$ cat src/rtl/riscv_test_monitor.sv
`default_nettype none
// ============================================================================
// Module  : riscv_test_monitor
// Brief   : Pass/fail/timeout monitor for riscv-tests runs on 1..8 harts,
//           detecting results by retire-PC match (gp check) or tohost stores.
// Revision: 1.0 - initial release
// ============================================================================
module riscv_test_monitor #(
    parameter int              XLEN        = 32,
    parameter int              NUM_HARTS   = 1,
    parameter int              MODE        = 0,
    parameter logic [XLEN-1:0] PASS_PC     = 'h44,
    parameter logic [XLEN-1:0] TOHOST_ADDR = 'h1000,
    parameter int              TIMEOUT     = 5000,
    parameter int              CNT_W       = 32
) (
    input  logic                      clk,
    input  logic                      rst,
    input  logic                      start,
    input  logic [NUM_HARTS-1:0]      pc_valid,
    input  logic [NUM_HARTS*XLEN-1:0] pc,
    input  logic [NUM_HARTS*XLEN-1:0] gp,
    input  logic [NUM_HARTS-1:0]      st_valid,
    input  logic [NUM_HARTS*XLEN-1:0] st_addr,
    input  logic [NUM_HARTS*XLEN-1:0] st_data,
    output logic                      done,
    output logic                      pass,
    output logic                      timeout,
    output logic [NUM_HARTS-1:0]      hart_done,
    output logic [XLEN-1:0]           fail_code,
    output logic [CNT_W-1:0]          cycles
);

    typedef enum logic [2:0] {
        S_IDLE = 3'd0,
        S_RUN  = 3'd1,
        S_PASS = 3'd2,
        S_FAIL = 3'd3,
        S_TMO  = 3'd4
    } state_t;

    localparam logic [CNT_W-1:0] c_TMO_LAST = CNT_W'(TIMEOUT - 1);
    localparam logic [XLEN-1:0]  c_PASS_VAL = XLEN'(1);

    state_t                r_state;
    state_t                w_state_nx;
    logic [NUM_HARTS-1:0]  w_hit;
    logic [NUM_HARTS-1:0]  w_evt;
    logic [NUM_HARTS-1:0]  w_fail;
    logic [XLEN-1:0]       w_val [NUM_HARTS];
    logic [XLEN-1:0]       w_code;
    logic                  w_unused_inputs;

    // Only one detection mode is built; the other mode's inputs are sunk here.
    assign w_unused_inputs = ^{pc_valid, pc, gp, st_valid, st_addr, st_data};

    for (genvar h = 0; h < NUM_HARTS; h++) begin : g_hart
        if (MODE == 0) begin : g_pc_match
            assign w_hit[h] = pc_valid[h] && (pc[h*XLEN +: XLEN] == PASS_PC);
            assign w_val[h] = gp[h*XLEN +: XLEN];
        end else begin : g_tohost
            // Stores with data[0]=0 are not result writes and are ignored.
            assign w_hit[h] = st_valid[h] && (st_addr[h*XLEN +: XLEN] == TOHOST_ADDR)
                              && st_data[h*XLEN];
            assign w_val[h] = st_data[h*XLEN +: XLEN];
        end
        assign w_evt[h]  = (r_state == S_RUN) && !hart_done[h] && w_hit[h];
        assign w_fail[h] = w_evt[h] && (w_val[h] != c_PASS_VAL);
    end

    always_comb begin
        w_code = '0;
        // Descending scan so the lowest-index failing hart wins.
        for (int h = NUM_HARTS - 1; h >= 0; h--) begin
            if (w_fail[h]) begin
                w_code = w_val[h] >> 1;
            end
        end
    end

    always_comb begin
        w_state_nx = r_state;
        if (start) begin
            w_state_nx = S_RUN;
        end else if (r_state == S_RUN) begin
            if (|w_fail) begin
                w_state_nx = S_FAIL;
            end else if (&(hart_done | w_evt)) begin
                w_state_nx = S_PASS;
            end else if (cycles == c_TMO_LAST) begin
                w_state_nx = S_TMO;
            end
        end
    end

    always_ff @(posedge clk or negedge rst) begin
        if (!rst) begin
            r_state <= S_IDLE;
        end else begin
            r_state <= w_state_nx;
        end
    end

    always_ff @(posedge clk or negedge rst) begin
        if (!rst) begin
            done      <= 1'b0;
            pass      <= 1'b0;
            timeout   <= 1'b0;
            hart_done <= '0;
            fail_code <= '0;
            cycles    <= '0;
        end else begin
            done    <= (w_state_nx == S_PASS) || (w_state_nx == S_FAIL) || (w_state_nx == S_TMO);
            pass    <= (w_state_nx == S_PASS);
            timeout <= (w_state_nx == S_TMO);
            if (start) begin
                hart_done <= '0;
                fail_code <= '0;
                cycles    <= '0;
            end else if (r_state == S_RUN) begin
                if (cycles != '1) begin
                    cycles <= cycles + 1'b1;
                end
                hart_done <= hart_done | w_evt;
                if (|w_fail) begin
                    fail_code <= w_code;
                end
            end
        end
    end

endmodule
`default_nettype wire

$ cat config.mk
export PLATFORM = ihp-sg13g2
export DESIGN_NAME = riscv_test_monitor
export DESIGN_NICKNAME = d
export VERILOG_FILES = /design/src/rtl/riscv_test_monitor.sv
export SDC_FILE = /design/constraint.sdc
export NUM_CORES = 1
export LEC_CHECK = 0
export ABC_AREA = 1
export ABC_CLOCK_PERIOD_IN_PS = 5150
export BUFFER_PORTS_ARGS = -buffer_cell sg13g2_buf_2
export CORE_ASPECT_RATIO = 1.1
export CORE_MARGIN = 17
export CORE_UTILIZATION = 30
export CTS_CLUSTER_SIZE = 5
export DETAILED_ROUTE_END_ITERATION = 8
export HOLD_SLACK_MARGIN = 0.08
export MAX_ROUTING_LAYER = Metal4
export SKIP_CTS_REPAIR_TIMING = 1
export SLEW_MARGIN = 20
export SYNTH_ARGS = -nofsm -noshare
export SYNTH_HDL_FRONTEND = slang
export SYNTH_SLANG_ARGS = --single-unit
$ cat constraint.sdc
create_clock -name clk -period 5.15 [get_ports clk]
set_clock_uncertainty 0.05 [all_clocks]
set_input_delay 0.515 -clock clk [delete_from_list [all_inputs] [get_ports clk]]
set_output_delay 0.515 -clock clk [all_outputs]
set_load 0.05 [all_outputs]
==> summary.md, run 1 <==
| Metric | Value |
|---|---|
| Final Power | `1550 µW` |
| CP Cell Sequence | `nand2_2 > nor3_2 > nand4_1 > nor3_2 > nand4_1 > nor3_2 > nand4_1 > nor3_2 > nand4_1 > nor3_2 > nand3_1 > nor3_2 > nand3_1 > nand2_2 > buf_1 > nand2_2 > nand2_1 > nand2_1` |
| Max incr delay on CP | `300 ps` |
| CP required | `5280 ps` |
| Power per standard cell area | `178 nW/µm²` |
| Fraction of layout cells with a size suffix above 1 | `25.5%` |
| Metal2 WL | `7.68 mm` |
| PortBufs | `134` |
| Placed cell area | `7910 µm²` |
| Clock period minus worst slack | `3690 ps` |
| Max Slew Vio Count | `0` |
| Critical Path End | `cycles[16]` |
| Final hold violations | `0` |
| Max clock buf depth | `2` |
| TritonRoute pass-1 iters | `4` |
| DRC viols | `0` |
| Status | `complete, but fails checks` |
| Core ar. | `21,300 µm²` |
| DR WL Metal4 | `212 µm` |
| Number of antenna diodes | `0` |
| Mapped cell area | `6610 µm²` |
| Reg2Reg Setup Slack | `1460 ps` |
| Synth-to-Final Area Change | `31.8%` |
| Clock-pin slew of the registers on the worst-case setup and hold paths | `30 ps` |
| Worst Setup Path Type | `reg2reg` |
| Remaining antenna violation count | `0` |
| CTS tree | `built` |
| Violated checks | `max-fanout violations` |
| Initial Util | `31.0%` |
| Period utilization | `71.6%` |
| WHS | `247 ps` |
| Largest cells by area after synthesis | `dfrbpq_1 52%, nand3_1 8.4%, nand2_1 7.0%` |
| Slowest CP cell | `nand3_1` |
| Root buffer cell | `buf_8` |
| Max-fanout violation count | `1` |
| Crit path from | `cycles[0]` |
| Netlist cell types | `24` |
| Leakage power | `0.840 µW` |
| Clk sinks | `70` |
| Skew-Pair Late Insertion Delay | `300 ps` |
| Chip height | `190 µm` |
| Total CTS buffers | `17` |
| Cell taking the most area after synthesis | `dfrbpq_1` |
| Worst Setup Start Kind | `flip-flop` |
| Die width | `176 µm` |
| Die footprint | `33,300 µm²` |
| Seq/Total Area, Yosys | `51.9%` |
| Initial DRC count | `220` |
| First-pass GRT wire length | `24.7 mm` |
| Syn avg cell area | `14.7 µm²` |
| Largest net degree at the start of global routing | `17` |
| CP arrival | `3820 ps` |
| Post-DP HPWL | `13.1 mm` |
| Crit. path cell count | `18` |
| Synth top area share | `51.9%` |
| CP bufs+invs | `1` |
| Worst hold path cell count | `2` |
| CP max FO | `8` |
| Slew @ Worst Pin | `620 ps` |
| Via Count | `3,549` |
| Rows | `40` |
| Initial antenna violation count | `0` |
| IO Count | `201` |
| Max-cap violations | `0` |
| DRT Wirelength | `16.1 mm` |
| Syn Nets | `582` |
| Crit-path most repeated cell | `nor3_2` |
| Fmax achieved | `271 MHz` |
| R2R cell count | `18` |
| Most frequent cells in the layout | `134 x buf_2, 75 x inv_1, 70 x dfrbpq_1` |
| Post-route design area | `8710 µm²` |
| Tap cell count | `0` |
| # setup viols final | `0` |
| GRT Util Overall | `9.19%` |
| H-Tree Depth | `4` |
| Critical R2R Launch | `cycles[0]` |
| RSZ-0062 raised after global routing | `no` |
| WL/cell | `25.7 µm` |
| Final Net Count | `753` |
| Mapped Cells | `449` |
| FF-to-FF End | `cycles[16]` |
| Worst IR Drop VDD | `5240 µV` |
| Synth warn | `1` |
| Vias per cell | `5.65` |
| Most common cell after layout, fill and taps aside | `buf_2` |
| GPL Wtd Cong | `0.649` |
| Synth Register Bits | `70` |
| Vias in the first global route | `3,666` |
| Metal3 wire length | `8.24 mm` |
| GRT Residual Overflow | `0` |
| Setup TNS | `0 ps` |
| Crit-path leading delay family | `simple AND/OR/NAND/NOR gates` |
| Hold crit path type | `reg2reg` |
| Slew HR | `75.3%` |
| Crit. End Element | `flip-flop` |
[cell families (layout without fill, tap and decap cells)]
kind of cell / count (synthesis) / in the layout / synth area share (%)
compound gates: 47 / 47 / 6.45
xor+xnor: 5 / 5 / 1.10
buf+inv: 89 / 268 / 8.75
flops: 70 / 70 / 51.9
other cells: 1 / 1 / 0.110
simple gates: 237 / 237 / 31.7
[routing by layer]
layer	share of wire, %	global-route usage (%)
Metal5	0	-
Metal4	1.3	0
Metal3	51	11.7
Metal2	48	15.1
[power by group]
part,internal (µW),switching (µW),total [µW]
Combinational,36.0,75.8,112
Clock,470,199,670
Sequential,758,6.70,765
[layout make-up]
class,count,area [µm²]
tie cells,1,7.26
repair buffers,176,1520
inverters,65,354
clock inverters,10,54.4
flip-flops and latches,70,3430
fillers,1337,12600
multi-input cells,289,2600
clock buffers,17,749
[how the worst min path moves through the flow]
stage / end / from
2_1_floorplan: r_state[1] / r_state[1]
3_3_place_gp: fail_code[30] / fail_code[30]
3_5_place_dp: fail_code[13] / fail_code[13]
4_1_cts: fail_code[13] / fail_code[13]
5_1_grt: fail_code[20] / fail_code[20]
6_report: fail_code[24] / fail_code[24]
[Yosys cell counts]
| master | count |
|---|---|
| nor2b_1 | 3 |
| xor2_1 | 2 |
| nand2_1 | 64 |
| nand4_1 | 20 |
| buf_2 | 2 |
| nor2_1 | 35 |
| dfrbpq_1 | 70 |
| o21ai_1 | 33 |
| nor4_1 | 18 |
| nand2_2 | 3 |
| a21oi_1 | 14 |
| nand3_1 | 61 |
| nand3b_1 | 1 |
| nand2b_1 | 1 |
| tielo | 1 |
| buf_4 | 2 |
| buf_8 | 2 |
| xnor2_1 | 3 |
| buf_1 | 18 |
| nor3_2 | 6 |
| nor3_1 | 21 |
| inv_1 | 65 |
| and2_1 | 3 |
| or4_1 | 1 |
[through the flow]
stage	utilization [%]	instances	worst slack, ps
after floorplan	-	449	2350
after global placement	37.1	601	1630
after detailed placement	37.1	601	1510
after CTS	40.8	628	1480
after global routing	40.8	628	1030
final	40.8	628	1460
[worst min-delay path, stage by stage, from the launching register on]
cell,delay [ps]
dfrbpq_1,180
inv_1,30
o21ai_1,50
[flip-flops by register name, indices dropped and copies added (netlist names)]
signal	flops
cycles	32
fail_code	31
r_state	3
done	1
hart_done	1
pass	1
timeout	1
No activity file was read; power rests on OpenSTA's default activity.
==> run 2, diff against run 1 <==
Settings changed: ABC_CLOCK_PERIOD_IN_PS 5150 to 3070.
Clock period 5.15 ns to 3.07 ns, I/O delays scaled along.
==> run 2 against run 1 <==
  * Non-clock buffer count up 18
  * Largest power group unchanged
  * Clock power up 66%
  * Sequential share of layout area down 0.61 points
  * Register-to-register slack worse by 1200 ps
  * Critical path depth up 2
  * Global-route usage down 0.20 points
  * First-iteration DRC count down 26%
  * Final cell count up 2.9%
  * Hold slack worse by 140 ps
  * The run still ends with max-fanout violations unresolved
  * Maximum frequency up 30%
==> summary.md, run 2 (same netlist as run 1, synthesis figures left out) <==
| Metric | Value |
|---|---|
| Status | `complete, but fails checks` |
| Violated checks | `max-fanout violations` |
| Remaining antenna violation count | `0 (unchanged)` |
| Total CTS buffers | `17 (unchanged)` |
| Setup WS pre-CTS | `132 ps (-1380 ps)` |
| Final Power | `2590 µW (+67%)` |
| Die footprint | `33,300 µm² (unchanged)` |
| Vias in the first global route | `3,692 (+0.71%)` |
| CP max FO | `6 (-2)` |
| Most common cell after layout, fill and taps aside | `buf_2` |
| Crit. End Element | `flip-flop` |
| Max-fanout violation count | `1 (unchanged)` |
| Clock power frac | `43.1% (-0.2 points)` |
| Via Count | `3,629 (+2.3%)` |
| Clock period minus worst slack | `2840 ps (-845 ps)` |
| GPL Wtd Cong | `0.657 (+1.2%)` |
| Largest net degree at the start of global routing | `17 (unchanged)` |
| Die width | `176 µm (unchanged)` |
| CTS tree | `built` |
| Placed cell area | `7960 µm² (+0.64%)` |
| Post-DP HPWL | `13.2 mm (+0.97%)` |
| Final hold violations | `0 (unchanged)` |
| Clock-pin slew of the registers on the worst-case setup and hold paths | `30 ps (about the same)` |
| PortBufs | `134 (unchanged)` |
| Top Registers | `cycles x32, fail_code x31, r_state x3` |
| CP arrival | `2960 ps (-860 ps)` |
| GRT Util Overall | `8.99% (-0.20 points)` |
| Number of antenna diodes | `0 (unchanged)` |
| Flop pwr share | `49.6% (about the same)` |
| Tap cell count | `0 (unchanged)` |
| Top reg by flops | `cycles` |
| Max reg flops | `32 (unchanged)` |
| Max-cap violations | `0 (unchanged)` |
| CP required | `3180 ps (-2100 ps)` |
| Net Sw Power | `465 µW (+65%)` |
| Rows | `40 (unchanged)` |
| First-pass GRT wire length | `24.5 mm (-0.90%)` |
| TritonRoute pass-1 iters | `4 (unchanged)` |
| Slew HR | `88.5% (+13 points)` |
| Post-route design area | `8850 µm² (+1.6%)` |
| Power per standard cell area | `292 nW/µm² (+65%)` |
| Worst Setup Start Kind | `flip-flop` |
| Max Slew Vio Count | `0 (unchanged)` |
| Hold crit path type | `in2reg` |
| Max clock buf depth | `2 (unchanged)` |
| DRT Wirelength | `16.3 mm (+0.91%)` |
| Core ar. | `21,300 µm² (unchanged)` |
| Layout Utilization | `41.5% (+0.66 points)` |
| Period utilization | `92.7% (+21 points)` |
| Final Net Count | `771 (+2.4%)` |
| Worst hold path cell count | `2 (unchanged)` |
| Slew @ Worst Pin | `289 ps (-331 ps)` |
| Initial DRC count | `162 (-26%)` |
| H-Tree Depth | `4 (unchanged)` |
| Worst IR Drop VDD | `4470 µV (-15%)` |
| Clk sinks | `70 (unchanged)` |
| Chip height | `190 µm (unchanged)` |
| Initial antenna violation count | `0 (unchanged)` |
| DRC viols | `0 (unchanged)` |
| Leakage power | `0.832 µW (-0.94%)` |
| Setup TNS | `0 ps (unchanged)` |
| Synth-to-Final Area Change | `33.9%` |
| Skew-Pair Late Insertion Delay | `300 ps (about the same)` |
| Internal | `2120 µW (+68%)` |
| Fmax achieved | `352 MHz (+30%)` |
| Initial Util | `31.0% (unchanged)` |
| Most frequent cells in the layout | `139 x buf_2, 75 x inv_1, 69 x dfrbpq_1` |
| WL/cell | `25.2 µm (-1.9%)` |
| Setup ws final | `225 ps (-1240 ps)` |
| GRT Residual Overflow | `0 (unchanged)` |
| Combinational group share of total power | `7.3% (about the same)` |
| Fraction of layout cells with a size suffix above 1 | `25.7% (+0.22 points)` |
| Root buffer cell | `buf_8` |
| R2R cell count | `20 (+2)` |
| Vias per cell | `5.62 (-0.60%)` |
| Sw frac | `18.0% (-0.21 points)` |
| # setup viols final | `0 (unchanged)` |
| IO Count | `201 (unchanged)` |
| Worst Setup Path Type | `reg2reg` |
## run 2: final cells by class
class / instances / area, µm²
tie cells: 1 / 7.26
clock inverters: 10 / 54.4
multi-input cells: 289 / 2600
fillers: 1330 / 12500
clock buffers: 17 / 749
flip-flops and latches: 70 / 3430
repair buffers: 194 / 1660
inverters: 65 / 354
## run 2: final timing paths
check,start,to,slack [ps]
max in group asynchronous,rst,cycles[18],2060
min in group asynchronous,rst,fail_code[7],170
worst max register to register,cycles[1],cycles[13],230
worst min-delay path,start,hart_done,110
worst max-delay path,cycles[1],cycles[13],230
worst min register to register,fail_code[3],fail_code[3],250
## run 2: per-layer routing
metal / up-vias / global-route usage (%) / wire length, µm
Metal1: 1939 / - / -
Metal2: 1612 / 15.2 / 7910
Metal3: 78 / 11.1 / 8070
Metal4: 0 / 0 / 299
Metal5: - / - / 0
## run 2: critical path: stages (launching register included)
cell	delay [ps]
dfrbpq_1	210
nand2_2	80
nor3_2	150
nand4_1	160
nor3_2	110
nand4_1	110
buf_2	120
nor3_2	110
nand4_1	170
nor3_2	170
nand4_1	130
buf_2	120
nor3_2	150
nand3_1	170
nor3_2	110
nand3_1	130
buf_2	130
buf_1	120
nand2_1	70
nand2_1	60
a21oi_1	80
## run 2: per-stage QoR
stage          hold slack, ps  std cells
3_3_place_gp              240        608
4_1_cts                  87.6        635
6_report                  112        646
2_1_floorplan             243        449
3_5_place_dp              240        608
5_1_grt                  93.1        646
## run 2: power groups by stage
stage | logic (µW) | registers [µW] | clock network [µW]
2_1_floorplan | 42.5 | 1350 | 0
3_3_place_gp | 186 | 1290 | 0
3_5_place_dp | 187 | 1290 | 0
4_1_cts | 189 | 1280 | 1130
5_1_grt | 201 | 1290 | 1170
6_report | 188 | 1280 | 1110
==> run 3, diff against run 2 <==
Settings changed: CORE_UTILIZATION 30 to 43, PLACE_DENSITY set to 0.78.
==> run 3 against run 2 <==
  * The flow still finishes with violations (max-fanout violations)
  * Design area down 3.3%
  * Worst setup slack better by 17 ps
  * Global-route usage up 2.9 points
  * Total power down 18%
  * Sequential cell count unchanged
  * Register-to-register slack better by 20 ps
  * Routed wire length down 4.1%
  * Critical endpoint is now cycles[26]
  * Utilization up 17 points
  * Critical path type unchanged
  * Via count up 2.9%
  * Largest power group unchanged
==> summary.md, run 3 (same netlist as run 1, synthesis figures left out) <==
| Metric | Value |
|---|---|
| Tap cell count | `0 (unchanged)` |
| Rows | `33 (-18%)` |
| Total CTS buffers | `17 (unchanged)` |
| Post-route design area | `8560 µm² (-3.3%)` |
| Fillers | `789 (-41%)` |
| Vias per cell | `5.73 (+1.9%)` |
| Core ar. | `14,700 µm² (-31%)` |
| Number of antenna diodes | `0 (unchanged)` |
| Power per standard cell area | `249 nW/µm² (-15%)` |
| Hold Path Sink | `fail_code[10]` |
| Initial antenna violation count | `0 (unchanged)` |
| Most common cell after layout, fill and taps aside | `buf_2` |
| GPL Wtd Cong | `0.744 (+13%)` |
| Chip height | `164 µm (-14%)` |
| Metal4 usage | `0.151% (+0.15 points)` |
| Die width | `152 µm (-13%)` |
| Setup ws final | `242 ps (+16.6 ps)` |
| Root buffer cell | `buf_4` |
| Max reg flops | `32 (unchanged)` |
| Final Net Count | `777 (+0.78%)` |
| Crit. End Element | `flip-flop` |
| Critical R2R Launch | `cycles[0]` |
| Worst IR Drop VDD | `3450 µV (-23%)` |
| Violated checks | `max-fanout violations` |
| GRT Residual Overflow | `0 (unchanged)` |
| Reg2Reg Setup Slack | `240 ps (+20 ps)` |
| Max clock buf depth | `2 (unchanged)` |
| Max-fanout violation count | `1 (unchanged)` |
| Most frequent cells in the layout | `140 x buf_2, 75 x inv_1, 70 x dfrbpq_1` |
| GRT busiest layer | `Metal2` |
| DRT Wirelength | `15.6 mm (-4.1%)` |
| Hold crit path type | `in2reg` |
| Setup WS pre-CTS | `221 ps (+89.4 ps)` |
| WL/cell | `23.9 µm (-5.0%)` |
| Worst Setup Path Type | `reg2reg` |
| Top reg by flops | `cycles` |
| TritonRoute pass-1 iters | `5 (+1)` |
| Fraction of layout cells with a size suffix above 1 | `25.5% (-0.24 points)` |
| Final Non-Filler Cells | `652 (+0.93%)` |
| Max Slew Vio Count | `0 (unchanged)` |
| Top Registers | `cycles x32, fail_code x31, r_state x3` |
| Post-DP HPWL | `12.6 mm (-4.3%)` |
| Slew @ Worst Pin | `321 ps (+32.4 ps)` |
| Leakage power | `0.432 µW (-48%)` |
| Largest net degree at the start of global routing | `17 (unchanged)` |
| Final Power | `2130 µW (-18%)` |
| Max incr delay on CP | `220 ps (about the same)` |
| Initial DRC count | `199 (+23%)` |
| Clk sinks | `70 (unchanged)` |
| Clock period minus worst slack | `2830 ps (-16.6 ps)` |
| CP required | `3240 ps (+60 ps)` |
| Final hold violations | `0 (unchanged)` |
| Hold path start | `gp[11]` |
| First-pass GRT wire length | `24.0 mm (-2.0%)` |
| Max-cap violations | `0 (unchanged)` |
| Worst Setup Start Kind | `flip-flop` |
| CP Cell Sequence | `nand2_2 > nor3_2 > nand4_1 > nor3_2 > nand4_1 > buf_2 > nor3_2 > nand4_1 > nor3_2 > nand4_1 > buf_2 > nor3_2 > nand3_1 > nor3_2 > nand3_1 > buf_1 > nand2_2 > buf_1 > nand3_1 > nand2_1` |
| Worst hold path cell count | `3 (+1)` |
| Slowest CP cell | `dfrbpq_1` |
| IO Count | `201 (unchanged)` |
| Die footprint | `25,000 µm² (-25%)` |
| H-Tree Depth | `4 (unchanged)` |
| FF-to-FF End | `cycles[26]` |
| DRC viols | `0 (unchanged)` |
| Grt Metal2 use | `21.5% (+6.3 points)` |
| CP max FO | `7 (+1)` |
| GR Util Metal3 | `13.5% (+2.3 points)` |
| Placed cell area | `7990 µm² (+0.36%)` |
| Via Count | `3,734 (+2.9%)` |
| Placed insts | `611 (+0.49%)` |
| Skew-Pair Late Insertion Delay | `340 ps (+40 ps)` |
| Clock-pin slew of the registers on the worst-case setup and hold paths | `30 ps (about the same)` |
| Initial Util | `45.1% (+14 points)` |
| Remaining antenna violation count | `0 (unchanged)` |
| Fmax achieved | `354 MHz (+0.59%)` |
| Slew HR | `87.2% (-1.3 points)` |
| # setup viols final | `0 (unchanged)` |
| CP arrival | `2990 ps (+30 ps)` |
| R2R cell count | `20 (unchanged)` |
| Period utilization | `92.1% (-0.54 points)` |
| Synth-to-Final Area Change | `29.4%` |
| CTS tree | `built` |
| Vias in the first global route | `3,708 (+0.43%)` |
| Status | `complete, but fails checks` |
| PortBufs | `134 (unchanged)` |
| GRT Util Overall | `11.9% (+2.9 points)` |
| Crit-path most repeated cell | `nor3_2` |
| Crit path from | `cycles[0]` |
## run 3: cell types whose count changed in the layout (fill, tap and decap cells not counted)
cell / delta
buf_16: -16
buf_8: +15
buf_1: +3
dlygate4sd3_1: +2
buf_2: +1
buf_4: +1
dfrbpq_1: +1
dfrbpq_2: -1
## run 3: how the worst max path moves through the flow
stage	end	cells after the start
global route	cycles[21]	20
detailed placement	cycles[20]	18
global placement	cycles[22]	18
floorplan	cycles[25]	18
CTS	cycles[21]	18
finish	cycles[26]	20
## run 3: critical path: cells and delay by family (launching register included)
family                 cells  cell delay [ps]
buffers and inverters      4              470
flip-flops                 1              220
AND/OR/NAND/NOR           16             2000
## run 3: where the power goes
part | internal (µW) | switching (µW)
logic | 61.9 | 126
registers | 1270 | 11.7
clock network | 402 | 260
total | 1730 | 398
## run 3: per-layer routing
metal | routed length, µm | share of wire [%]
Metal3 | 7090 | 45
Metal5 | 0 | 0
Metal4 | 604 | 3.9
Metal2 | 7920 | 51
## run 3: area by class of cell
type / count / area, µm² / area share [%]
flip-flops and latches: 70 / 3430 / 40.1
multi-input cells: 289 / 2600 / 30.3
repair buffers: 200 / 1720 / 20.1
clock buffers: 17 / 392 / 4.58
inverters: 65 / 354 / 4.13
clock inverters: 10 / 54.4 / 0.636
tie cells: 1 / 7.26 / 0.0848
## run 3: stage by stage
step / TNS, ps / hold WS, ps / util, %
after detailed placement: 0 / 240 / 54.4
after floorplan: 0 / 243 / -
after global placement: 0 / 238 / 54.4
after global routing: -21.4 / 83.3 / 58.3
final: 0 / 104 / 58.3
after CTS: 0 / 88.8 / 57.5
